This run uses the ASAP7 PDK with modified .lib files. The gates' delay, capacitance and power values were changed, so the results differ from those of the original ASAP7. The other PDK files (.lef, .gds, wire RC) are unchanged.

$ cat src/rtl/avr_cpu_mul_seq_if.sv
// Operand/result bundle between the AVR decode stage and the multiply sequencer.
// The master drives the request and operands; the slave (the sequencer) returns the product.
interface avr_cpu_mul_seq_if;
    logic       start;
    logic [1:0] op;
    logic       frac;
    logic [7:0] d_in;
    logic [7:0] r_in;
    logic [7:0] status_in;
    logic       busy;
    logic       done;
    logic [15:0] result;
    logic [7:0] status_out;

    modport master (
        output start, op, frac, d_in, r_in, status_in,
        input  busy, done, result, status_out
    );

    modport slave (
        input  start, op, frac, d_in, r_in, status_in,
        output busy, done, result, status_out
    );
endinterface

$ cat src/rtl/avr_cpu_mul_seq.sv
// Iterative 8x8 shift-add multiplier for MUL/MULS/MULSU (and FMUL* when AVR_MUL_FRAC_EN is
// defined). Eight RUN cycles, one DONE pulse, registered product and C/Z-updated SREG.
module avr_cpu_mul_seq (
    input logic              clk,
    input logic              reset,
    avr_cpu_mul_seq_if.slave bus
);

    typedef enum logic [1:0] {StIdle, StRun, StDone} state_e;

    state_e      state_q, state_d;
    logic [2:0]  cnt_q, cnt_d;
    logic [15:0] d_q, d_d;
    logic [7:0]  m_q, m_d;
    logic [15:0] acc_q, acc_d;
    logic [1:0]  op_q, op_d;
    logic [5:0]  sreg_hi_q, sreg_hi_d;
    logic [15:0] result_q, result_d;
    logic [7:0]  status_q, status_d;
`ifdef AVR_MUL_FRAC_EN
    logic        frac_q, frac_d;
`endif

    logic [15:0] addend;
    logic [15:0] prod;
    logic [15:0] res_v;

    always_comb begin
        state_d   = state_q;
        cnt_d     = cnt_q;
        d_d       = d_q;
        m_d       = m_q;
        acc_d     = acc_q;
        op_d      = op_q;
        sreg_hi_d = sreg_hi_q;
        result_d  = result_q;
        status_d  = status_q;
`ifdef AVR_MUL_FRAC_EN
        frac_d    = frac_q;
`endif
        addend    = 16'h0000;
        prod      = 16'h0000;
        res_v     = 16'h0000;

        unique case (state_q)
            StIdle, StDone: begin
                if (bus.start) begin
                    state_d   = StRun;
                    cnt_d     = 3'd0;
                    acc_d     = 16'h0000;
                    m_d       = bus.r_in;
                    op_d      = bus.op;
                    sreg_hi_d = bus.status_in[7:2];
`ifdef AVR_MUL_FRAC_EN
                    frac_d    = bus.frac;
`endif
                    if (bus.op == 2'b01 || bus.op == 2'b10) begin
                        d_d = {{8{bus.d_in[7]}}, bus.d_in};
                    end else begin
                        d_d = {8'h00, bus.d_in};
                    end
                end else begin
                    state_d = StIdle;
                end
            end
            StRun: begin
                addend = m_q[0] ? d_q : 16'h0000;
                // Under MULS the multiplier's sign bit carries weight -2^7.
                if (cnt_q == 3'd7 && op_q == 2'b01) begin
                    prod = acc_q - addend;
                end else begin
                    prod = acc_q + addend;
                end
                acc_d = prod;
                d_d   = {d_q[14:0], 1'b0};
                m_d   = {1'b0, m_q[7:1]};
                cnt_d = cnt_q + 3'd1;
                if (cnt_q == 3'd7) begin
                    state_d = StDone;
`ifdef AVR_MUL_FRAC_EN
                    res_v = frac_q ? {prod[14:0], 1'b0} : prod;
`else
                    res_v = prod;
`endif
                    result_d = res_v;
                    status_d = {sreg_hi_q, (res_v == 16'h0000), prod[15]};
                end
            end
            default: state_d = StIdle;
        endcase
    end

    always_ff @(posedge clk or posedge reset) begin
        if (reset) begin
            state_q   <= StIdle;
            cnt_q     <= 3'd0;
            d_q       <= 16'h0000;
            m_q       <= 8'h00;
            acc_q     <= 16'h0000;
            op_q      <= 2'b00;
            sreg_hi_q <= 6'h00;
            result_q  <= 16'h0000;
            status_q  <= 8'h00;
`ifdef AVR_MUL_FRAC_EN
            frac_q    <= 1'b0;
`endif
        end else begin
            state_q   <= state_d;
            cnt_q     <= cnt_d;
            d_q       <= d_d;
            m_q       <= m_d;
            acc_q     <= acc_d;
            op_q      <= op_d;
            sreg_hi_q <= sreg_hi_d;
            result_q  <= result_d;
            status_q  <= status_d;
`ifdef AVR_MUL_FRAC_EN
            frac_q    <= frac_d;
`endif
        end
    end

    assign bus.busy       = (state_q == StRun);
    assign bus.done       = (state_q == StDone);
    assign bus.result     = result_q;
    assign bus.status_out = status_q;

endmodule
$ cat src/flat_wrapper.sv
// flat-port wrapper written by rule: the top's interface ports become plain ports
module avr_cpu_mul_seq_flat 
  (clk, reset, bus_start, bus_op, bus_frac, bus_d_in, bus_r_in, bus_status_in, bus_busy, bus_done, bus_result, bus_status_out);
  avr_cpu_mul_seq_if bus_i ();
  input logic clk;
  input logic reset;
  input wire logic [$bits(bus_i.start)-1:0] bus_start;
  input wire logic [$bits(bus_i.op)-1:0] bus_op;
  input wire logic [$bits(bus_i.frac)-1:0] bus_frac;
  input wire logic [$bits(bus_i.d_in)-1:0] bus_d_in;
  input wire logic [$bits(bus_i.r_in)-1:0] bus_r_in;
  input wire logic [$bits(bus_i.status_in)-1:0] bus_status_in;
  output wire logic [$bits(bus_i.busy)-1:0] bus_busy;
  output wire logic [$bits(bus_i.done)-1:0] bus_done;
  output wire logic [$bits(bus_i.result)-1:0] bus_result;
  output wire logic [$bits(bus_i.status_out)-1:0] bus_status_out;
  assign bus_i.start = bus_start;
  assign bus_i.op = bus_op;
  assign bus_i.frac = bus_frac;
  assign bus_i.d_in = bus_d_in;
  assign bus_i.r_in = bus_r_in;
  assign bus_i.status_in = bus_status_in;
  assign bus_busy = bus_i.busy;
  assign bus_done = bus_i.done;
  assign bus_result = bus_i.result;
  assign bus_status_out = bus_i.status_out;
  avr_cpu_mul_seq u_core (.clk(clk), .reset(reset), .bus(bus_i));
endmodule
$ cat config.mk
export PLATFORM = asap7
export DESIGN_NAME = avr_cpu_mul_seq_flat
export DESIGN_NICKNAME = d
export VERILOG_FILES = /design/src/rtl/avr_cpu_mul_seq_if.sv /design/src/rtl/avr_cpu_mul_seq.sv /design/src/flat_wrapper.sv
export SDC_FILE = /design/constraint.sdc
export NUM_CORES = 1
export LEC_CHECK = 0
export ABC_AREA = 1
export BC_NLDM_LIB_FILES = /design/modified/asap7sc7p5t_AO_RVT_FF_nldm_211120.lib /design/modified/asap7sc7p5t_INVBUF_RVT_FF_nldm_220122.lib /design/modified/asap7sc7p5t_OA_RVT_FF_nldm_211120.lib /design/modified/asap7sc7p5t_SIMPLE_RVT_FF_nldm_211120.lib /design/modified/asap7sc7p5t_SEQ_RVT_FF_nldm_220123.lib
export BUFFER_PORTS_ARGS = -buffer_cell BUFx2_ASAP7_75t_R
export CAP_MARGIN = 40
export CORE_MARGIN = 1.2
export CORE_UTILIZATION = 65
export CORNER = BC
export CTS_BUF_LIST = BUFx4_ASAP7_75t_R
export CTS_CLUSTER_SIZE = 20
export DETAILED_ROUTE_END_ITERATION = 7
export PLACE_DENSITY = 0.87
export SLEW_MARGIN = 15
export SYNTH_ARGS = -nofsm -noshare
export SYNTH_HDL_FRONTEND = slang
export SYNTH_SLANG_ARGS = --single-unit
$ cat constraint.sdc
# times in ps, capacitances in fF
create_clock -name clk -period 1095 [get_ports clk]
set_input_delay 54.75 -clock clk [delete_from_list [all_inputs] [get_ports clk]]
set_output_delay 54.75 -clock clk [all_outputs]
set_load 5 [all_outputs]
$ cat asap7_excerpts/config.mk
# Excerpt of asap7/config.mk
# The design's config.mk overrides what is set with ?=.
export DONT_USE_CELLS          = *x1p*_ASAP7* *xp*_ASAP7*
export DONT_USE_CELLS          += SDF* ICG*
export MIN_ROUTING_LAYER       ?= M2
export MIN_CLK_ROUTING_LAYER   ?= M4
export MAX_ROUTING_LAYER       ?= M7
$ cat asap7_excerpts/tech.lef
# Excerpt of asap7/lef/asap7_tech_1x_201209.lef
LAYER M1
  TYPE ROUTING ;
  DIRECTION VERTICAL ;
  PITCH 0.036 ;
  WIDTH 0.018 ;
END M1
LAYER M2
  TYPE ROUTING ;
  DIRECTION HORIZONTAL ;
  WIDTH 0.018 ;
  PITCH 0.045 0.036 ;
END M2
LAYER M3
  TYPE ROUTING ;
  DIRECTION VERTICAL ;
  PITCH 0.036 ;
  WIDTH 0.018 ;
END M3
LAYER M4
  TYPE ROUTING ;
  DIRECTION HORIZONTAL ;
  PITCH 0.048 ;
  WIDTH 0.024 ;
END M4
LAYER M5
  TYPE ROUTING ;
  DIRECTION VERTICAL ;
  PITCH 0.048 ;
  WIDTH 0.024 ;
END M5
LAYER M6
  TYPE ROUTING ;
  DIRECTION HORIZONTAL ;
  PITCH 0.064 ;
  WIDTH 0.032 ;
END M6
LAYER M7
  TYPE ROUTING ;
  DIRECTION VERTICAL ;
  PITCH 0.064 ;
  WIDTH 0.032 ;
  TYPE ROUTING ;
  DIRECTION VERTICAL ;
END M7
# Excerpt of asap7/lef/asap7sc7p5t_28_R_1x_220121a.lef
SITE asap7sc7p5t
  CLASS CORE ;
  SIZE 0.054 BY 0.270 ;
END asap7sc7p5t
$ cat asap7_excerpts/setRC.tcl
# Excerpt of asap7/setRC.tcl
# kohm/um and fF/um, for estimates until the routed wires are extracted.
set_layer_rc -layer M2 -resistance 4.62311E-02 -capacitance 1.84542E-01
set_layer_rc -layer M3 -resistance 3.63251E-02 -capacitance 1.53955E-01
set_layer_rc -layer M4 -resistance 2.03083E-02 -capacitance 1.89434E-01
set_layer_rc -layer M5 -resistance 1.93005E-02 -capacitance 1.71593E-01
set_layer_rc -layer M6 -resistance 1.18619E-02 -capacitance 1.76146E-01
set_layer_rc -layer M7 -resistance 1.25311E-02 -capacitance 1.47030E-01
set_wire_rc -signal -resistance 3.23151E-02 -capacitance 1.73323E-01
set_wire_rc -clock -resistance 5.13971E-02 -capacitance 1.44549E-01
$ cat asap7_excerpts/modified/cells.lib
/* modified .lib (not the original values) */
/* Excerpt of the modified library that the flow read. Cells: for some kinds of gate, the type with
   the most instances after synthesis of run 1. It also covers part of the worst setup path after
   layout of run 1. Some of that path's arcs have their delay table, with only the index points near
   the path's slews and loads. Where several tables fit an arc's edges, the slowest sets its delay;
   tables that set no delay on this path are left out. The other tables are samples, cut to their
   first index points. All files have the units and conditions of the first. Other cells, attributes
   and tables are omitted. */
/* /design/modified/asap7sc7p5t_AO_RVT_FF_nldm_211120.lib (modified) */
library (asap7sc7p5t_AO_RVT_FF_nldm_211120) {
  delay_model : table_lookup;
  capacitive_load_unit (1,ff);
  leakage_power_unit : "1pW";
  time_unit : "1ps";
  voltage_unit : "1V";
  nom_voltage : 0.77;
  lu_table_template (delay_template_7x7_x1) {
    variable_1 : input_net_transition;
    variable_2 : total_output_net_capacitance;
  }
  cell (AO21x1_ASAP7_75t_R) {
    area : 0.08748;
    leakage_power () {
      value : 43.468;
    }
    pin (Y) {
      direction : output;
      function : "(A1 * A2) + (B)";
      timing () {
        related_pin : "A1";
        timing_sense : positive_unate;
        timing_type : combinational;
        cell_rise (delay_template_7x7_x1) {
          index_1 ("5, 10, 20");
          index_2 ("0.72, 1.44");
          values ( \
            "16.2433, 19.2398", \
            "17.3998, 20.4013", \
            "19.3148, 22.3711" \
          );
        }
      }
    }
    pin (A1) {
      direction : input;
      capacitance : 0.626208;
    }
    pin (A2) {
      direction : input;
      capacitance : 0.640515;
    }
    pin (B) {
      direction : input;
      capacitance : 0.640808;
    }
  }
}
/* /design/modified/asap7sc7p5t_INVBUF_RVT_FF_nldm_220122.lib (modified) */
library (asap7sc7p5t_INVBUF_RVT_FF_nldm_211120) {
  lu_table_template (delay_template_7x7_x1) {
    variable_1 : input_net_transition;
    variable_2 : total_output_net_capacitance;
  }
  cell (BUFx2_ASAP7_75t_R) {
    area : 0.0729;
    leakage_power () {
      value : 51.3174;
    }
    pin (Y) {
      direction : output;
      function : "A";
      timing () {
        related_pin : "A";
        timing_sense : positive_unate;
        timing_type : combinational;
        cell_rise (delay_template_7x7_x1) {
          index_1 ("5, 10");
          index_2 ("1.44, 2.88");
          values ( \
            "18.0945, 21.3556", \
            "20.2687, 23.5215" \
          );
        }
      }
    }
    pin (A) {
      direction : input;
      capacitance : 0.663598;
    }
  }
  cell (INVx1_ASAP7_75t_R) {
    area : 0.04374;
    leakage_power () {
      value : 32.9424;
    }
    pin (Y) {
      direction : output;
      function : "!A";
      timing () {
        related_pin : "A";
        timing_sense : negative_unate;
        timing_type : combinational;
        cell_rise (delay_template_7x7_x1) {
          index_1 ("20, 40");
          index_2 ("0.72, 1.44");
          values ( \
            "10.3367, 13.75", \
            "13.7833, 18.3096" \
          );
        }
      }
    }
    pin (A) {
      direction : input;
      capacitance : 0.731576;
    }
  }
}
/* /design/modified/asap7sc7p5t_OA_RVT_FF_nldm_211120.lib (modified) */
library (asap7sc7p5t_OA_RVT_FF_nldm_211120) {
  lu_table_template (delay_template_7x7_x1) {
    variable_1 : input_net_transition;
    variable_2 : total_output_net_capacitance;
  }
  power_lut_template (power_template_7x7_x1) {
    variable_1 : input_transition_time;
    variable_2 : total_output_net_capacitance;
  }
  cell (OAI21x1_ASAP7_75t_R) {
    area : 0.11664;
    leakage_power () {
      value : 57.692;
    }
    pin (Y) {
      direction : output;
      function : "(!A1 * !A2) + (!B)";
      timing () {
        related_pin : "A2";
        timing_sense : negative_unate;
        timing_type : combinational;
        cell_rise (delay_template_7x7_x1) {
          index_1 ("20, 40, 80");
          index_2 ("1.44, 2.88, 5.76, 11.52");
          values ( \
            "12.9258, 16.9769, 24.4292, 39.1984", \
            "16.0855, 20.7792, 29.0819, 43.893", \
            "20.7233, 26.5144, 36.4596, 53.4516" \
          );
        }
      }
      internal_power () {
        related_pin : "B";
        when : "(!A1 * A2)";
        rise_power (power_template_7x7_x1) {
          index_1 ("5, 10");
          index_2 ("0.72, 1.44");
          values ( \
            "0.546964, 0.55754", \
            "0.534293, 0.540675" \
          );
        }
      }
    }
    pin (A1) {
      direction : input;
      capacitance : 1.35074;
    }
    pin (A2) {
      direction : input;
      capacitance : 1.17602;
    }
    pin (B) {
      direction : input;
      capacitance : 1.50299;
    }
  }
}
/* /design/modified/asap7sc7p5t_SIMPLE_RVT_FF_nldm_211120.lib (modified) */
library (asap7sc7p5t_SIMPLE_RVT_FF_nldm_250407) {
  lu_table_template (delay_template_7x7) {
    variable_1 : input_net_transition;
    variable_2 : total_output_net_capacitance;
  }
  power_lut_template (power_template_7x7) {
    variable_1 : input_transition_time;
    variable_2 : total_output_net_capacitance;
  }
  cell (AND3x1_ASAP7_75t_R) {
    area : 0.08748;
    cell_leakage_power : 37.3997;
    leakage_power () {
      value : 37.3997;
    }
    pin (Y) {
      direction : output;
      function : "(A * B * C)";
      timing () {
        related_pin : "A";
        timing_sense : positive_unate;
        timing_type : combinational;
        cell_rise (delay_template_7x7) {
          index_1 ("5, 10");
          index_2 ("0.72, 1.44");
          values ( \
            "19.4016, 22.5549", \
            "20.9484, 24.0841" \
          );
        }
      }
    }
    pin (A) {
      direction : input;
      capacitance : 0.646789;
    }
    pin (B) {
      direction : input;
      capacitance : 0.606323;
    }
    pin (C) {
      direction : input;
      capacitance : 0.638963;
    }
  }
  cell (FAx1_ASAP7_75t_R) {
    area : 0.20412;
    cell_leakage_power : 81.4408;
    leakage_power () {
      value : 81.4408;
    }
    pin (CON) {
      direction : output;
      function : "(!A * !B) + (!A * !CI) + (!B * !CI)";
      timing () {
        related_pin : "CI";
        timing_sense : negative_unate;
        timing_type : combinational;
        when : "(!A * B)";
        cell_rise (delay_template_7x7) {
          index_1 ("5, 10, 20");
          index_2 ("1.44, 2.88");
          values ( \
            "25.1676, 36.1459", \
            "27.2709, 38.328", \
            "31.714, 42.7825" \
          );
        }
      }
    }
    pin (SN) {
      direction : output;
      function : "(A * B * !CI) + (A * !B * CI) + (!A * B * CI) + (!A * !B * !CI)";
    }
    pin (A) {
      direction : input;
      capacitance : 2.34977;
    }
    pin (B) {
      direction : input;
      capacitance : 2.57828;
    }
    pin (CI) {
      direction : input;
      capacitance : 1.89898;
    }
  }
  cell (NAND2x1_ASAP7_75t_R) {
    area : 0.08748;
    cell_leakage_power : 52.5764;
    leakage_power () {
      value : 52.5764;
    }
    pin (Y) {
      direction : output;
      function : "(!A) + (!B)";
      timing () {
        related_pin : "A";
        timing_sense : negative_unate;
        timing_type : combinational;
        cell_rise (delay_template_7x7) {
          index_1 ("5, 10");
          index_2 ("0.72, 1.44");
          values ( \
            "11.4773, 14.4407", \
            "13.9031, 16.8841" \
          );
        }
      }
    }
    pin (A) {
      direction : input;
      capacitance : 1.1653;
    }
    pin (B) {
      direction : input;
      capacitance : 1.16699;
    }
  }
  cell (NOR2x1_ASAP7_75t_R) {
    area : 0.08748;
    cell_leakage_power : 27.9825;
    leakage_power () {
      value : 27.9825;
    }
    pin (Y) {
      direction : output;
      function : "(!A * !B)";
      internal_power () {
        related_pin : "B";
        rise_power (power_template_7x7) {
          index_1 ("5, 10, 20");
          index_2 ("0.72, 1.44, 2.88");
          values ( \
            "0.442911, 0.453146, 0.461379", \
            "0.43153, 0.440019, 0.451205", \
            "0.429519, 0.433826, 0.44096" \
          );
        }
      }
    }
    pin (A) {
      direction : input;
      capacitance : 1.08944;
    }
    pin (B) {
      direction : input;
      capacitance : 1.10419;
    }
  }
  cell (NOR3x1_ASAP7_75t_R) {
    area : 0.16038;
    pin (Y) {
      direction : output;
      function : "(!A * !B * !C)";
      timing () {
        related_pin : "A";
        timing_sense : negative_unate;
        timing_type : combinational;
        cell_fall (delay_template_7x7) {
          index_1 ("40, 80");
          index_2 ("1.44, 2.88, 5.76");
          values ( \
            "14.0802, 18.8355, 26.3654", \
            "18.116, 24.2485, 34.1367" \
          );
        }
      }
    }
    pin (A) {
      direction : input;
      capacitance : 1.43523;
    }
    pin (B) {
      direction : input;
      capacitance : 1.39649;
    }
    pin (C) {
      direction : input;
      capacitance : 1.3572;
    }
  }
  cell (TIEHIx1_ASAP7_75t_R) {
    area : 0.04374;
    cell_leakage_power : 0.631338;
    leakage_power () {
      value : 0.631338;
    }
    pin (H) {
      direction : output;
      function : "1";
    }
  }
  cell (XOR2x2_ASAP7_75t_R) {
    area : 0.16038;
    cell_leakage_power : 86.746;
    leakage_power () {
      value : 86.746;
    }
    pin (Y) {
      direction : output;
      function : "(A * !B) + (!A * B)";
      timing () {
        related_pin : "A";
        timing_sense : non_unate;
        timing_type : combinational;
        cell_rise (delay_template_7x7) {
          index_1 ("5, 10, 20");
          index_2 ("1.44, 2.88, 5.76, 11.52");
          values ( \
            "29.3386, 32.6221, 38.2116, 48.2734", \
            "31.2022, 34.491, 40.0794, 50.1418", \
            "34.4434, 37.7349, 43.3268, 53.3918" \
          );
        }
      }
    }
    pin (A) {
      direction : input;
      capacitance : 1.35432;
    }
    pin (B) {
      direction : input;
      capacitance : 1.47117;
    }
  }
}
/* /design/modified/asap7sc7p5t_SEQ_RVT_FF_nldm_220123.lib (modified) */
library (asap7sc7p5t_SEQ_RVT_FF_nldm_220123) {
  lu_table_template (delay_template_7x7) {
    variable_1 : input_net_transition;
    variable_2 : total_output_net_capacitance;
  }
  power_lut_template (passive_power_template_7x1) {
    variable_1 : input_transition_time;
  }
  cell (DFFASRHQNx1_ASAP7_75t_R) {
    area : 0.37908;
    leakage_power () {
      value : 93.4288;
    }
    pin (QN) {
      direction : output;
      function : "IQN";
      timing () {
        related_pin : "CLK";
        timing_sense : non_unate;
        timing_type : rising_edge;
        cell_fall (delay_template_7x7) {
          index_1 ("20, 40");
          index_2 ("2.88, 5.76");
          values ( \
            "62.8519, 74.6979", \
            "67.9411, 79.7967" \
          );
        }
      }
    }
    pin (CLK) {
      direction : input;
      capacitance : 0.613845;
      internal_power () {
        when : "(!D * !RESETN * !SETN * !QN)";
        rise_power (passive_power_template_7x1) {
          index_1 ("5, 10, 20");
          values ( \
            "0.28098, 0.276914, 0.272976" \
          );
        }
      }
    }
    pin (D) {
      direction : input;
      capacitance : 0.760583;
    }
    pin (RESETN) {
      direction : input;
      capacitance : 0.979549;
    }
    pin (SETN) {
      direction : input;
      capacitance : 1.42064;
    }
    ff (IQN,IQNN) {
      clear : "!SETN";
      clocked_on : "CLK";
      next_state : "!D";
      preset : "!RESETN";
    }
  }
}
# results with the modified .lib
* Yosys cells after proc, flatten, opt, wreduce, memory -nomap -nowiden
Cells that the tools add are included.
** Storage, ports and cells
- Register bits after elaboration :: 77
- Input bits :: 30
- Logic and storage cells :: 44
** Cells by class
- $add $sub $neg :: 3
- Equal/unequal tests :: 8
- Multiplexer cells :: 15
- Reductions and logical operators :: 9
** Operators with widths (number)
- 2-to-1 mux 16 bit :: 6
- one-hot mux 16 bit (2 select lines) :: 2
- adder 16 bit :: 1
- logical NOT 16 bit :: 1
- one-hot mux 8 bit (2 select lines) :: 1
- subtractor 16 bit :: 1
- 2-to-1 mux 8 bit :: 1
- == test 2 x 1 -> 1 bit, second input constant :: 3
- one-hot mux 3 bit (2 select lines) :: 1
- AND reduction 2 bit :: 3
- == test 2 bit, second input constant :: 2
- one-hot mux 2 bit (2 select lines) :: 1
- adder 3 x 1 -> 3 bit, second input constant :: 1
- == test 3 bit, second input constant :: 1
- 2-to-1 mux 3 bit :: 1
- logical NOT 2 bit :: 1
- 2-to-1 mux 2 bit :: 1
- != test 2 x 1 -> 1 bit, second input constant :: 1
- != test 2 bit, second input constant :: 1
- nonzero test 2 bit :: 1
- OR reduction 2 bit :: 1
- logical AND 1 bit :: 1
- logical OR 1 bit :: 1
- 2-to-1 mux 1 bit :: 1

* Logic depth before layout (Yosys ltp)
Gate-level depths: netlist of run 1.
- Depth after elaboration :: 5
- Mapped depth :: 21
- Depth with buffers taken out :: 21

* Worst setup path after synthesis of run 1
OpenSTA, ideal clock, no wires.
- Path type :: reg-to-reg
- Start point :: reg u_core.cnt_q[0]
- End point :: reg u_core.status_q[1], in the netlist u_core.bus.status_out[1]
- Setup time :: 18.7 ps
- Arrival :: 402.9 ps
- Data required time :: 1076.3 ps
- Setup slack :: 673.5 ps
- Cell stages (with the launch flop) :: 19
- Path buffers :: 1
- Clock period less this slack :: 421.5 ps
- Cell sequence :: DFFASRHQNx1 > NOR3x1 > INVx2 > NOR2x2 > BUFx6f > NOR3x1 > NOR2x1 > INVx1 > FAx1 > NOR3x1 > OAI21x1 > OAI21x1 > INVx1 > NOR2x1 > NOR2x2 > OAI21x1 > XOR2x2 > OAI21x1 > OAI21x1
** On the way
- Longest elaborated chain between the ends :: 5
- Elaborated cells on any way between the ends :: 6
** Ends and longest elaborated chain
- start, declared :: RTL line avr_cpu_mul_seq.sv:12 : logic [2:0] cnt_q, cnt_d;
- start signal, assigned :: RTL line avr_cpu_mul_seq.sv:109 : cnt_q <= cnt_d;
- == test 3 bit * :: RTL line avr_cpu_mul_seq.sv:69, avr_cpu_mul_seq.sv:78
- logical AND 1 bit :: RTL line avr_cpu_mul_seq.sv:69 : if (cnt_q == 3'd7 && op_q == 2'b01) begin
- 2-to-1 mux 16 bit :: RTL line avr_cpu_mul_seq.sv:69
- 2-to-1 mux 16 bit :: RTL line avr_cpu_mul_seq.sv:45 : unique case (state_q)
- logical NOT 16 bit :: RTL line avr_cpu_mul_seq.sv:86 : status_d = {sreg_hi_q, (res_v == 16'h0000), prod[15]};
- end signal, assigned :: RTL line avr_cpu_mul_seq.sv:116 : status_q <= status_d;
- end, declared :: RTL line avr_cpu_mul_seq.sv:19 : logic [7:0] status_q, status_d;
Mark *: on every way between the ends. The rest lies on a longest branch, timed or not. The select of a mux whose other input is x is not followed.
A chain may end at the register's enable or synchronous reset.

* Worst setup path in the final report of run 1
Ends and elaborated chain as after synthesis.

* Use of the excerpt's cells after synthesis of run 1
** Cells by type
- NOR2x1 :: number 148, area of all instances 12.947 um^2
- INVx1 :: number 118, area of all instances 5.161 um^2
- DFFASRHQNx1 :: number 76, area of all instances 28.810 um^2
- NOR3x1 :: number 67, area of all instances 10.745 um^2
- OAI21x1 :: number 50, area of all instances 5.832 um^2
- AO21x1 :: number 33, area of all instances 2.887 um^2
- BUFx2 :: number 17, area of all instances 1.239 um^2
- AND3x1 :: number 13, area of all instances 1.137 um^2
- NAND2x1 :: number 13, area of all instances 1.137 um^2
- XOR2x2 :: number 5, area of all instances 0.802 um^2
- FAx1 :: number 1, area of all instances 0.204 um^2
- TIEHIx1 :: number 1, area of all instances 0.044 um^2
- types not in the excerpt (21) :: number 108, area of all instances 13.968 um^2
- total :: number 650, area of all instances 84.914 um^2

* Cell delays on the worst setup path of the routed design of run 1
Extracted parasitics: loads include the wires, and delays are computed at the effective capacitance, not at the whole load.
** Start of the path
- Path type :: reg-to-reg
- Clock arrival at the launching flip-flop :: 73.2 ps
** Arcs
- DFFASRHQNx1 :: timing arc CLK -> QN, edges rise -> fall, input wire delay 0.0 ps, slew at the input 28.7 ps, fanout 5, load capacitance 5.75 fF, arc delay 76.7 ps
- NOR3x1 :: timing arc B -> Y, edges fall -> rise, input wire delay 0.3 ps, slew at the input 51.0 ps, fanout 11, load capacitance 12.76 fF, arc delay 44.1 ps
- INVx2 :: timing arc A -> Y, edges rise -> fall, input wire delay 2.5 ps, slew at the input 76.7 ps, fanout 4, load capacitance 5.93 fF, arc delay 27.7 ps
- NOR2x2 :: timing arc B -> Y, edges fall -> rise, input wire delay 0.7 ps, slew at the input 37.4 ps, fanout 18, load capacitance 25.41 fF, arc delay 40.0 ps
- NOR3x1 :: timing arc A -> Y, edges rise -> fall, input wire delay 1.3 ps, slew at the input 76.1 ps, fanout 2, load capacitance 2.74 fF, arc delay 23.1 ps
- NOR2x1 :: timing arc B -> Y, edges fall -> rise, input wire delay 0.1 ps, slew at the input 27.1 ps, fanout 3, load capacitance 3.25 fF, arc delay 16.9 ps
- INVx1 :: timing arc A -> Y, edges rise -> fall, input wire delay 0.2 ps, slew at the input 23.4 ps, fanout 1, load capacitance 1.93 fF, arc delay 14.4 ps
- FAx1 :: timing arc CI -> CON, edges fall -> rise, input wire delay 0.1 ps, slew at the input 18.3 ps, fanout 2, load capacitance 2.41 fF, arc delay 38.4 ps
- NOR3x1 :: timing arc C -> Y, edges rise -> fall, input wire delay 0.3 ps, slew at the input 65.0 ps, fanout 3, load capacitance 3.96 fF, arc delay 29.8 ps
- OAI21x1 :: timing arc A2 -> Y, edges fall -> rise, input wire delay 0.4 ps, slew at the input 34.7 ps, fanout 4, load capacitance 5.27 fF, arc delay 26.3 ps
- OAI21x1 :: timing arc A2 -> Y, edges rise -> fall, input wire delay 0.4 ps, slew at the input 39.7 ps, fanout 2, load capacitance 2.40 fF, arc delay 14.9 ps
- INVx1 :: timing arc A -> Y, edges fall -> rise, input wire delay 0.3 ps, slew at the input 21.9 ps, fanout 1, load capacitance 1.23 fF, arc delay 13.1 ps
- NOR2x1 :: timing arc B -> Y, edges rise -> fall, input wire delay 0.1 ps, slew at the input 15.7 ps, fanout 2, load capacitance 4.21 fF, arc delay 15.1 ps
- NOR2x2 :: timing arc A -> Y, edges fall -> rise, input wire delay 0.7 ps, slew at the input 23.7 ps, fanout 2, load capacitance 3.65 fF, arc delay 12.0 ps
- OAI21x1 :: timing arc A2 -> Y, edges rise -> fall, input wire delay 0.2 ps, slew at the input 17.3 ps, fanout 1, load capacitance 1.59 fF, arc delay 10.1 ps
- XOR2x2 :: timing arc A -> Y, edges fall -> rise, input wire delay 0.2 ps, slew at the input 13.2 ps, fanout 3, load capacitance 4.63 fF, arc delay 38.5 ps
- OAI21x1 :: timing arc B -> Y, edges rise -> fall, input wire delay 0.7 ps, slew at the input 24.1 ps, fanout 1, load capacitance 1.47 fF, arc delay 12.5 ps
- OAI21x1 :: timing arc A1 -> Y, edges fall -> rise, input wire delay 0.1 ps, slew at the input 14.9 ps, fanout 1, load capacitance 0.84 fF, arc delay 10.8 ps
** At the end point
- Arrival :: 546.4 ps
- Data required time :: 1151.6 ps
- Setup slack :: 605.3 ps

# results with the modified .lib
==> reports/results.md, run 1 <==
| Result | Value | Unit |
|---|---|---|
| Run status | completed | - |
| Final setup violation count | 0 | - |
| Height of the die | 13.83 | µm |
| Area of the mapped netlist | 84.91 | µm² |
| Remaining antenna violation count | 0 | - |
| Async set or reset register ratio after synthesis | 100.0 | % |
| Setup slack, reg-to-reg | 605 | ps |
| Wire length of the first global-routing pass | 2.575 | mm |
| Overall via count from detail_route | 5846 | - |
| Antenna Diode Count | 0 | - |
| Horiz. Die Dim | 13.83 | µm |
| Biggest area consumer among synthesized cells | DFFASRHQNx1_ASAP7_75t_R | - |
| List of most frequent post-synthesis cells | 148 x NOR2x1_ASAP7_75t_R, 118 x INVx1_ASAP7_75t_R, 76 x DFFASRHQNx1_ASAP7_75t_R | - |
| Starting density of the core | 67.64 | % |
| Syn Inst Count | 650 | - |
| Critical path type | flip-flop to flip-flop | - |
| Clock latency reported for the late side of the worst-skew pair | 74 | ps |
| Most frequently used flop master after synthesis | DFFASRHQNx1_ASAP7_75t_R | - |
| Share of Yosys cell area claimed by the top area cell type | 33.93 | % |
| DR DRC count | 0 | - |
| TritonCTS buffer count | 9 | - |
| CTS HTree Levels | 3 | - |
| WL/cell | 1.740 | µm |
| Post-cts resize count | 0 | - |
| Num ports | 56 | - |
| Relative slew slack | 43.62 | % |
| R2R depth | 17 | - |
| Post-synthesis average cell area | 0.1306 | µm² |
| CTS tree | done | - |
| CP dominant cell by count | OAI21x1_ASAP7_75t_R | - |
| Setup TNS Final | 0 | ps |
| Total Routing Usage GR | 10.11 | % |
| Maximum fanout count along the critical path | 18 | - |
| Post-CTS setup-driven buffer insertion count | 0 | - |
| Worst Hold Class | input pin to async pin | - |
| Most area-consuming cells after synthesis | DFFASRHQNx1_ASAP7_75t_R 34%, NOR2x1_ASAP7_75t_R 15%, NOR3x1_ASAP7_75t_R 13% | - |
| Clock Sink Count | 76 | - |
| Clock slew seen by the registers of the worst setup and hold paths | 30 | ps |
| GP Congestion | 0.5645 | - |
| Cell variety after synth | 33 | - |
| CTS Hold Buffers Added | 12 | - |
| # port buffers | 52 | - |
| Largest net degree at the start of global routing | 44 | - |
| List of cells traversed by the critical path | NOR3x1, INVx2, NOR2x2, NOR3x1, NOR2x1, INVx1, FAx1, NOR3x1, OAI21x1, OAI21x1, INVx1, NOR2x1, NOR2x2, OAI21x1, XOR2x2, OAI21x1, OAI21x1 | - |
| Count of buffer and inverter cells on the critical path | 3 | - |
| Vias in the first global route | 5611 | - |
| Number of warnings printed during yosys synthesis | 1 | - |
| Sequential element share of the synthesized area | 33.93 | % |
| Clock period minus worst slack | 489.7 | ps |
| Clock tree root driver cell | BUFx4_ASAP7_75t_R | - |
| Element type at the critical path start | flip-flop | - |
| Count of pins over their slew limit | 0 | - |
| RSZ-0062 raised after global routing | no | - |
| # nets final | 814 | - |
| Beginning of the critical path | u_core.cnt_q[0] | - |
| Floorplan die area | 191.2 | µm² |
| Capture instance of the worst register-to-register path | u_core.bus.status_out[1] | - |
| Longest Clk Path Bufs | 2 | - |
| Core Area | 125.5 | µm² |
| Vias per cell | 6.720 | - |
| Slowest cell on the critical path | DFFASRHQNx1_ASAP7_75t_R | - |
| Worst Skew | 5.070 | ps |
| Slew at the pin closest to its max-slew limit | 180.4 | ps |
| Delay contributed by the slowest stage of the critical path | 77 | ps |
| Share of layout cells above drive strength 1 | 17.13 | % |
| Cell with the most instances after synthesis | NOR2x1_ASAP7_75t_R | - |
| Total overflow reported by the global router | 0 | - |
| Origin of the critical flop-to-flop path | u_core.cnt_q[0] | - |
| DRC marker count from the first detailed-route iteration | 103 | - |
| Critical Path AT | 546 | ps |
| CP endpoint kind | flip-flop | - |
| Period Utilization, post-route | 44.72 | % |
| Area Overhead vs Synth | 12.52 | % |
| Final Hold Violating Endpoints | 0 | - |
| CP delay by family, top | simple AND/OR/NAND/NOR gates | - |
| Wirelength, routed | 1.514 | mm |
| Critical path required time | 1152 | ps |
| Final HPWL DP | 1.188 | mm |
| Number of maximum-capacitance constraint violations | 0 | - |
| Flop and latch count out of synthesis | 76 | - |
| Achievable frequency | 2042 | MHz |
| First-pass DRT Iterations | 4 | - |
| Number of cell rows | 41 | - |
## logic make-up after synthesis
| group | share of synthesized area (%) |
|---|---|
| other | 0.05151 |
| adder cells (fa/ha/maj) | 0.2404 |
| XOR/XNOR | 1.528 |
| flip-flops | 33.93 |
| buffers and inverters | 8.499 |
| AND/OR/NAND/NOR | 34.65 |
| AO/OA/AOI/OAI | 21.10 |
## stage by stage
| stage | setup WS, ps | instances | utilization (%) | cell area, µm² | hold slack (ps) |
|---|---|---|---|---|---|
| after floorplan | 673.5 | 725 | - | 88.19 | 46.68 |
| after global placement | 552.9 | 839 | 73.76 | 92.60 | 47.60 |
| after detailed placement | 545.6 | 841 | 74.00 | 92.89 | 47.70 |
| after CTS | 539.0 | 869 | 75.92 | 95.31 | 7.982 |
| after global routing | 588.0 | 870 | 76.11 | 95.54 | 6.289 |
| final | 605.3 | 870 | 76.11 | 95.54 | 8.917 |
## routing by layer
layer / track usage [%] / wire [µm] / vias to the layer above
M5: 2.872 / 35 / 0
M1: - / - / 2309
M4: 2.360 / 155 / 41
M2: 21.72 / 514 / 3136
M3: 22.16 / 809 / 360
M6: 0 / 0 / 0
M7: 0 / 0 / -
## sequential cells by signal (all words and copies together), names as in the netlist
register,flops
u_core.sreg_hi_q,6
u_core.acc_q,16
u_core.bus.result,15
u_core.bus.status_out,8
u_core.cnt_q,3
u_core.op_q,2
u_core.d_q,16
u_core.state_q,2
u_core.m_q,8
## final cells by class
type / count / area [µm²]
clock buffers: 10 / 1.021
inverters: 121 / 5.351
tie cells: 76 / 3.324
well taps: 82 / 2.391
fillers: 640 / 29.99
clock inverters: 6 / 0.5249
multi-input cells: 431 / 48.84
flip-flops and latches: 76 / 28.81
repair buffers: 68 / 5.278
## worst max path at each step
| stage | to | slack (ps) | cells after the start |
|---|---|---|---|
| final | u_core.bus.status_out[1] | 605 | 17 |
| after global routing | u_core.bus.status_out[1] | 588 | 17 |
| after CTS | u_core.bus.status_out[1] | 539 | 16 |
| after detailed placement | u_core.bus.status_out[1] | 546 | 16 |
| after global placement | u_core.bus.status_out[1] | 553 | 16 |
| after floorplan | u_core.bus.status_out[1] | 673 | 18 |
## cells in the final DEF (no fill, tap or decap), types with 4 or more instances in the layout
cell type and count:
AND2x2_ASAP7_75t_R 5, AND3x1_ASAP7_75t_R 13, AO21x1_ASAP7_75t_R 33, AO221x1_ASAP7_75t_R 21, AO32x1_ASAP7_75t_R 12, AOI21x1_ASAP7_75t_R 17
BUFx2_ASAP7_75t_R 64, BUFx4_ASAP7_75t_R 10, DFFASRHQNx1_ASAP7_75t_R 76, INVx1_ASAP7_75t_R 117, INVx2_ASAP7_75t_R 4, INVx4_ASAP7_75t_R 4
NAND2x1_ASAP7_75t_R 13, NOR2x1_ASAP7_75t_R 148, NOR2x2_ASAP7_75t_R 17, NOR3x1_ASAP7_75t_R 67, OA21x2_ASAP7_75t_R 13, OAI21x1_ASAP7_75t_R 50
OAI22x1_ASAP7_75t_R 5, TIEHIx1_ASAP7_75t_R 76, XOR2x2_ASAP7_75t_R 5
Power of run 1 is not shown: default switching activity piles up to over one toggle a cycle in this logic, so the estimate is an artifact.
==> inputs of run 2 (changes only) <==
--- a/config.mk
+++ b/config.mk
@@ -10,12 +10,12 @@
 export BUFFER_PORTS_ARGS = -buffer_cell BUFx2_ASAP7_75t_R
 export CAP_MARGIN = 40
 export CORE_MARGIN = 1.2
-export CORE_UTILIZATION = 65
+export CORE_UTILIZATION = 62
 export CORNER = BC
 export CTS_BUF_LIST = BUFx4_ASAP7_75t_R
 export CTS_CLUSTER_SIZE = 20
 export DETAILED_ROUTE_END_ITERATION = 7
-export PLACE_DENSITY = 0.87
+export PLACE_DENSITY = 0.84
 export SLEW_MARGIN = 15
 export SYNTH_ARGS = -nofsm -noshare
 export SYNTH_HDL_FRONTEND = slang
==> constraint.sdc (replaced) <==
# times in ps, capacitances in fF
create_clock -name clk -period 490 [get_ports clk]
set_input_delay 24.5 -clock clk [delete_from_list [all_inputs] [get_ports clk]]
set_output_delay 24.5 -clock clk [all_outputs]
set_load 5 [all_outputs]
# results with the modified .lib
==> run 2 against run 1 <==
Net effect:
- sequential cell count stayed put
- hold slack lost 6.0 ps
- fmax is 11% higher
- first-iteration DRC count increased by 66%
- setup slack worse by 560 ps
- via count grew 2.2%
- final cell count increased by 4.8%
- routed wire length is 3.6% higher
- global-route usage is 0.096 points higher
- die area up 4.0%
- critical path depth did not move
==> reports/results.md, run 2 (synthesized netlist as in run 1, its figures left out) <==
| Result | Value | Unit | vs previous |
|---|---|---|---|
| Run status | completed | - |  |
| Routed wire length on M3 | 824 | µm | +1.9% |
| Most common cell after layout, fill and taps aside | NOR2x1_ASAP7_75t_R | - |  |
| Maximum fanout count along the critical path | 10 | - | -8 |
| Longest Clk Path Bufs | 2 | - | unchanged |
| Final setup violation count | 0 | - | unchanged |
| Number of filler cells placed in the layout | 631 | - | -1.4% |
| DR DRC count | 0 | - | unchanged |
| Achievable frequency | 2272 | MHz | +11% |
| Worst Skew | 5.007 | ps | -0.06338 ps |
| Clock period minus worst slack | 440.2 | ps | -49.50 ps |
| Area Overhead vs Synth | 15.69 | % |  |
| Relative slew slack | 36.91 | % | -6.7 points |
| Slew at the pin closest to its max-slew limit | 201.9 | ps | +21.48 ps |
| Core Area | 131.7 | µm² | +4.9% |
| Vias in the first global route | 5802 | - | +3.4% |
| CP delay by family, top | simple AND/OR/NAND/NOR gates | - |  |
| RSZ-0062 raised after global routing | no | - |  |
| Share of layout cells above drive strength 1 | 21.14 | % | +4.0 points |
| # port buffers | 52 | - | unchanged |
| Post-cts resize count | 0 | - | unchanged |
| Final Hold Violating Endpoints | 0 | - | unchanged |
| Antenna Diode Count | 0 | - | unchanged |
| WL/cell | 1.720 | µm | -1.1% |
| CP dominant cell by count | OAI21x1_ASAP7_75t_R | - |  |
| Floorplan die area | 198.9 | µm² | +4.0% |
| Total Routing Usage GR | 10.21 | % | +0.096 points |
| Element type at the critical path start | flip-flop | - |  |
| Worst slack on hold paths | 2.877 | ps | -6.040 ps |
| M4 routed WL | 171 | µm | +10% |
| M2 wire length | 536 | µm | +4.3% |
| CP endpoint kind | flip-flop | - |  |
| Clock Sink Count | 76 | - | unchanged |
| Starting density of the core | 64.50 | % | -3.1 points |
| Final HPWL DP | 1.210 | mm | +1.9% |
| Largest net degree at the start of global routing | 43 | - | -2.3% |
| Number of cell rows | 42 | - | +2.4% |
| GP Congestion | 0.5629 | - | -0.28% |
| Count of pins over their slew limit | 0 | - | unchanged |
| Delay contributed by the slowest stage of the critical path | 76 | ps | about the same |
| Total overflow reported by the global router | 0 | - | unchanged |
| TritonCTS buffer count | 9 | - | unchanged |
| Height of the die | 14.10 | µm | +2.0% |
| First-pass DRT Iterations | 6 | - | +2 |
| Share of the core filled with cells | 74.62 | % | -1.5 points |
| Critical path type | flip-flop to flip-flop | - |  |
| Critical Path AT | 497 | ps | -50 ps |
| Num ports | 56 | - | unchanged |
| Worst Hold Class | input pin to flip-flop | - |  |
| Slowest cell on the critical path | DFFASRHQNx1_ASAP7_75t_R | - |  |
| Critical path required time | 546 | ps | -605 ps |
| Clock latency reported for the late side of the worst-skew pair | 73 | ps | about the same |
| DRC marker count from the first detailed-route iteration | 171 | - | +66% |
| Wirelength, routed | 1.569 | mm | +3.6% |
| Wire length of the first global-routing pass | 2.640 | mm | +2.5% |
| Vias per cell | 6.552 | - | -2.5% |
| Number of maximum-capacitance constraint violations | 0 | - | unchanged |
| # nets final | 855 | - | +5.0% |
| Clock tree root driver cell | BUFx4_ASAP7_75t_R | - |  |
| Clock slew seen by the registers of the worst setup and hold paths | 29 | ps | about the same |
| List of cells traversed by the critical path | NOR3x1, BUFx3, AOI21x1, NOR2x1, NOR2x1, INVx1, FAx1, NOR3x1, OAI21x1, OAI21x1, INVx1, NOR2x1, NOR2x2, OAI21x1, XOR2x2, OAI21x1, OAI21x1 | - |  |
| CTS tree | done | - |  |
| Count of buffer and inverter cells on the critical path | 3 | - | unchanged |
| Overall via count from detail_route | 5975 | - | +2.2% |
| Horiz. Die Dim | 14.10 | µm | +2.0% |
| Remaining antenna violation count | 0 | - | unchanged |
| Period Utilization, post-route | 89.84 | % | +45 points |
| Setup TNS Final | 0 | ps | unchanged |
| Commonest cells after routing, fill and taps aside | 148 x NOR2x1_ASAP7_75t_R, 117 x INVx1_ASAP7_75t_R, 102 x BUFx2_ASAP7_75t_R | - |  |
| CTS HTree Levels | 3 | - | unchanged |
[run 2: cell count changes in the layout (fill, tap and decap cells not counted)]
cell,change
BUFx2_ASAP7_75t_R,+38
BUFx3_ASAP7_75t_R,+5
INVx2_ASAP7_75t_R,+2
INVx4_ASAP7_75t_R,-2
BUFx12_ASAP7_75t_R,-1
BUFx4_ASAP7_75t_R,-1
BUFx6f_ASAP7_75t_R,-1
INVx3_ASAP7_75t_R,+1
INVx5_ASAP7_75t_R,-1
[run 2: path summary, 6_finish.rpt]
check                                          from                       end  slack (ps)  cells past startpoint
worst min-delay path               bus_status_in[7]       u_core.sreg_hi_q[5]           3                      4
min in group asynchronous                     reset  u_core.bus.status_out[2]           8                      3
worst min register to register  u_core.sreg_hi_q[3]  u_core.bus.status_out[5]          48                      1
worst max-delay path                u_core.cnt_q[0]  u_core.bus.status_out[1]          50                     17
worst max register to register      u_core.cnt_q[0]  u_core.bus.status_out[1]          50                     17
max in group asynchronous                     reset             u_core.d_q[0]         371                      4
[run 2: tightest hold or removal path, stage by stage]
cell                delay, ps
BUFx2_ASAP7_75t_R          15
BUFx2_ASAP7_75t_R          18
BUFx2_ASAP7_75t_R          18
AO21x1_ASAP7_75t_R         20
[run 2: layout make-up]
| class | instances | area [µm²] | share of cell area (%) |
|---|---|---|---|
| multi-input combinational | 431 | 48.84 | 49.72 |
| tap | 84 | 2.449 | 2.493 |
| tie | 76 | 3.324 | 3.384 |
| inverter | 121 | 5.351 | 5.447 |
| clock inverter | 6 | 0.4374 | 0.4452 |
| clock buffer | 9 | 0.9185 | 0.9350 |
| timing repair buffer | 109 | 8.106 | 8.252 |
| sequential | 76 | 28.81 | 29.33 |
[run 2: what timing repair did]
item | in CTS | in global routing
hold endpoints to repair | 56 | 0
hold buffers | 50 | 0
setup buffers | 0 | 0
[run 2: metal layers]
layer  part of all wire, %  global-route usage (%)  vias to the layer above
M2                      34                   22.13                     3190
M4                      11                   2.559                       34
M1                       -                       -                     2390
M7                       0                       0                        -
M5                     2.3                   2.611                        0
M3                      53                   22.19                      361
M6                       0                       0                        0
[run 2: per-stage QoR]
step	worst slack [ps]	instance area, µm²	instances
6_report	49.78	98.24	912
5_1_grt	32.55	98.24	912
4_1_cts	52.13	98.24	912
3_5_place_dp	59.16	93.24	847
3_3_place_gp	62.57	93.24	847
2_1_floorplan	68.47	88.19	725
Power of run 2 is left out for the same reason.
==> inputs of run 3 (changes only) <==
--- a/config.mk
+++ b/config.mk
@@ -5,7 +5,6 @@
 export SDC_FILE = /design/constraint.sdc
 export NUM_CORES = 1
 export LEC_CHECK = 0
-export ABC_AREA = 1
 export BC_NLDM_LIB_FILES = /design/modified/asap7sc7p5t_AO_RVT_FF_nldm_211120.lib /design/modified/asap7sc7p5t_INVBUF_RVT_FF_nldm_220122.lib /design/modified/asap7sc7p5t_OA_RVT_FF_nldm_211120.lib /design/modified/asap7sc7p5t_SIMPLE_RVT_FF_nldm_211120.lib /design/modified/asap7sc7p5t_SEQ_RVT_FF_nldm_220123.lib
 export BUFFER_PORTS_ARGS = -buffer_cell BUFx2_ASAP7_75t_R
 export CAP_MARGIN = 40
# results with the modified .lib
==> run 3 against run 2 <==
Net effect:
- the run now ends with negative setup slack unresolved
- die area shrank 3.9%
- via count grew 12%
- setup slack lost 110 ps
==> reports/results.md, run 3 <==
| Result | Value | Unit | vs previous |
|---|---|---|---|
| Clock latency reported for the late side of the worst-skew pair | 74 | ps | +2 ps |
| WL/cell | 2.007 | µm | +17% |
| CTS tree | done | - |  |
| Hold EP | u_core.op_q[0] | - |  |
| Syn Inst Count | 587 | - | -9.7% |
| Number of maximum-capacitance constraint violations | 0 | - | unchanged |
| Origin of the critical flop-to-flop path | u_core.cnt_q[0] | - |  |
| Post-synthesis average cell area | 0.1378 | µm² | +5.5% |
| CP delay by family, top | compound AO/OA/AOI/OAI gates | - |  |
| Critical Path AT | 605 | ps | +109 ps |
| Maximum fanout count along the critical path | 4 | - | -6 |
| Area of the mapped netlist | 80.90 | µm² | -4.7% |
| CP dominant cell by count | AO21x1_ASAP7_75t_R | - |  |
| Number of cell rows | 41 | - | -2.4% |
| Remaining antenna violation count | 0 | - | unchanged |
| Post-CTS setup-driven buffer insertion count | 0 | - | unchanged |
| Most frequently used flop master after synthesis | DFFASRHQNx1_ASAP7_75t_R | - |  |
| # port buffers | 52 | - | unchanged |
| DRC marker count from the first detailed-route iteration | 199 | - | +16% |
| Height of the die | 13.82 | µm | -2.0% |
| Element type at the critical path start | flip-flop | - |  |
| TritonCTS buffer count | 9 | - | unchanged |
| Async set or reset register ratio after synthesis | 100.0 | % | unchanged |
| Commonest cells after routing, fill and taps aside | 109 x BUFx2_ASAP7_75t_R, 76 x DFFASRHQNx1_ASAP7_75t_R, 76 x TIEHIx1_ASAP7_75t_R | - |  |
| R2R depth | 16 | - | -1 |
| Slowest cell on the critical path | DFFASRHQNx1_ASAP7_75t_R | - |  |
| Antenna Diode Count | 0 | - | unchanged |
| Final HPWL DP | 1.288 | mm | +6.4% |
| Placed Cells incl. Taps | 810 | - | -4.4% |
| Cell with the most instances after synthesis | DFFASRHQNx1_ASAP7_75t_R | - |  |
| Biggest area consumer among synthesized cells | DFFASRHQNx1_ASAP7_75t_R | - |  |
| Final setup violation count | 9 | - | +9 |
| Worst Skew | 5.709 | ps | +0.7018 ps |
| Critical path required time | 547 | ps | about the same |
| Placed instance area | 91.91 | µm² | -1.4% |
| Floorplan die area | 191.1 | µm² | -3.9% |
| DR DRC count | 0 | - | unchanged |
| Flop and latch count out of synthesis | 76 | - | unchanged |
| Run status | complete, but fails checks | - |  |
| List of most frequent post-synthesis cells | 76 x DFFASRHQNx1_ASAP7_75t_R, 64 x INVx1_ASAP7_75t_R, 48 x AO21x1_ASAP7_75t_R | - |  |
| Largest net degree at the start of global routing | 46 | - | +7.0% |
| Count of buffer and inverter cells on the critical path | 2 | - | -1 |
| Relative slew slack | 34.02 | % | -2.9 points |
| Horiz. Die Dim | 13.82 | µm | -2.0% |
| RSZ-0062 raised after global routing | yes | - |  |
| Clock Sink Count | 76 | - | unchanged |
| First-pass DRT Iterations | 4 | - | -2 |
| Vias per cell | 7.605 | - | +16% |
| Total Routing Usage GR | 11.23 | % | +1.0 points |
| Failing checks | negative setup slack | - |  |
| Overall via count from detail_route | 6715 | - | +12% |
| Min-delay src | bus_op[0] | - |  |
| Most common cell after layout, fill and taps aside | BUFx2_ASAP7_75t_R | - |  |
| Cell variety after synth | 50 | - | +52% |
| Crit. path cell count | 16 | - | -1 |
| Setup slack, reg-to-reg | -58 | ps | -108 ps |
| Core Area | 125.5 | µm² | -4.7% |
| Period Utilization, post-route | 111.9 | % | +22 points |
| Wire length of the first global-routing pass | 2.863 | mm | +8.4% |
| Sequential element share of the synthesized area | 35.61 | % | +1.7 points |
| # nets final | 827 | - | -3.3% |
| List of cells traversed by the critical path | OR3x2, OR3x2, AO21x1, AO21x2, FAx1, INVx1, OR3x1, AO21x1, AO32x2, AO21x1, AO221x2, AO33x2, OR3x1, BUFx3, NAND2x1, OA21x2 | - |  |
| Area Overhead vs Synth | 21.00 | % |  |
| Count of pins over their slew limit | 0 | - | unchanged |
| Most area-consuming cells after synthesis | DFFASRHQNx1_ASAP7_75t_R 36%, AO21x1_ASAP7_75t_R 5.2%, OA21x2_ASAP7_75t_R 4.8% | - |  |
| Depth of the worst hold-timing path | 4 | - | unchanged |
| Delay contributed by the slowest stage of the critical path | 59 | ps | -17 ps |
| Number of warnings printed during yosys synthesis | 1 | - | unchanged |
| M4 routed WL | 196 | µm | +15% |
| Critical path type | flip-flop to flip-flop | - |  |
| Starting density of the core | 64.45 | % | about the same |
| Area of all placed cells without fillers | 97.89 | µm² | -0.36% |
| Clock tree root driver cell | BUFx4_ASAP7_75t_R | - |  |
| Longest Clk Path Bufs | 2 | - | unchanged |
| Clock slew seen by the registers of the worst setup and hold paths | 27 | ps | about the same |
| Finished Layout Cells | 883 | - | -3.2% |
| Share of layout cells above drive strength 1 | 39.70 | % | +19 points |
| CP endpoint kind | flip-flop | - |  |
| CTS HTree Levels | 3 | - | unchanged |
| Total overflow reported by the global router | 0 | - | unchanged |
| Num ports | 56 | - | unchanged |
| Worst Slack Setup Final | -58.25 | ps | -108.0 ps |
| GP Congestion | 0.5636 | - | +0.12% |
| Capture instance of the worst register-to-register path | u_core.bus.result[12] | - |  |
| Routed wire length on M3 | 972 | µm | +18% |
| Slew at the pin closest to its max-slew limit | 211.1 | ps | +9.220 ps |
| Final Hold Violating Endpoints | 0 | - | unchanged |
| Achievable frequency | 1824 | MHz | -20% |
| Clock period minus worst slack | 548.2 | ps | +108.0 ps |
| Share of Yosys cell area claimed by the top area cell type | 35.61 | % | +1.7 points |
| Worst Hold Class | input pin to flip-flop | - |  |
| Vias in the first global route | 6120 | - | +5.5% |
| M2 wire length | 552 | µm | +3.0% |
| Wirelength, routed | 1.772 | mm | +13% |
## run 3: how the worst max path moves through the flow
stage | from | endpoint | slack (ps)
2_1_floorplan | u_core.cnt_q[0] | u_core.bus.status_out[1] | -93
4_1_cts | u_core.cnt_q[1] | u_core.bus.result[12] | -55
3_5_place_dp | u_core.cnt_q[1] | u_core.bus.status_out[1] | -49
3_3_place_gp | u_core.cnt_q[0] | u_core.bus.status_out[1] | -40
5_1_grt | u_core.cnt_q[2] | u_core.bus.result[12] | -70
6_report | u_core.cnt_q[0] | u_core.bus.result[12] | -58
## run 3: tightest hold or removal path, cell delays in order
cell and delay, ps:
BUFx2_ASAP7_75t_R 15, BUFx2_ASAP7_75t_R 21, OR2x2_ASAP7_75t_R 22, OA21x2_ASAP7_75t_R 12
## run 3: final cells by class
type / count / area, µm²
Tie cell: 76 / 3.324
Fill cell: 584 / 27.64
Multi-Input combinational cell: 412 / 46.58
Timing Repair Buffer: 155 / 12.09
Tap cell: 82 / 2.391
Inverter: 66 / 2.945
Clock inverter: 6 / 0.7290
Clock buffer: 10 / 1.021
Sequential cell: 76 / 28.81
## run 3: what timing repair did
| item | CTS | global route |
|---|---|---|
| pin swaps | 4 | 0 |
| cloned | 0 | 0 |
| hold buffers | 55 | 2 |
| setup endpoints to repair | 9 | 11 |
| gates resized for setup | 1 | 1 |
| endpoints found under the hold margin | 61 | 2 |
## run 3: kinds of logic after synthesis
logic type,share of synthesized area (%)
AO/OA/AOI/OAI,28.76
XOR/XNOR,5.406
AND/OR/NAND/NOR,22.35
adder cells (fa/ha/maj),0.9011
flip-flops,35.61
buffers and inverters,6.920
other,0.05406
## run 3: routing by layer
layer,part of all wire (%),vias to the layer above,GRT usage [%]
M1,-,2470,-
M2,31,3663,23.98
M4,11,56,2.422
M6,0,0,0
M3,55,526,25.00
M5,2.9,0,3.023
M7,0,-,0
## run 3: through the flow
step	worst slack, ps	hold WS, ps	utilization, %	setup TNS, ps
after CTS	-54.66	0.2110	77.82	-171.3
after global routing	-70.43	0.5640	77.98	-318.2
after global placement	-39.68	43.91	73.22	-100.3
after detailed placement	-48.81	44.07	73.22	-132.4
after floorplan	-93.32	27.61	-	-359.2
final	-58.25	3.966	77.98	-195.5
Power of run 3 is left out for the same reason.
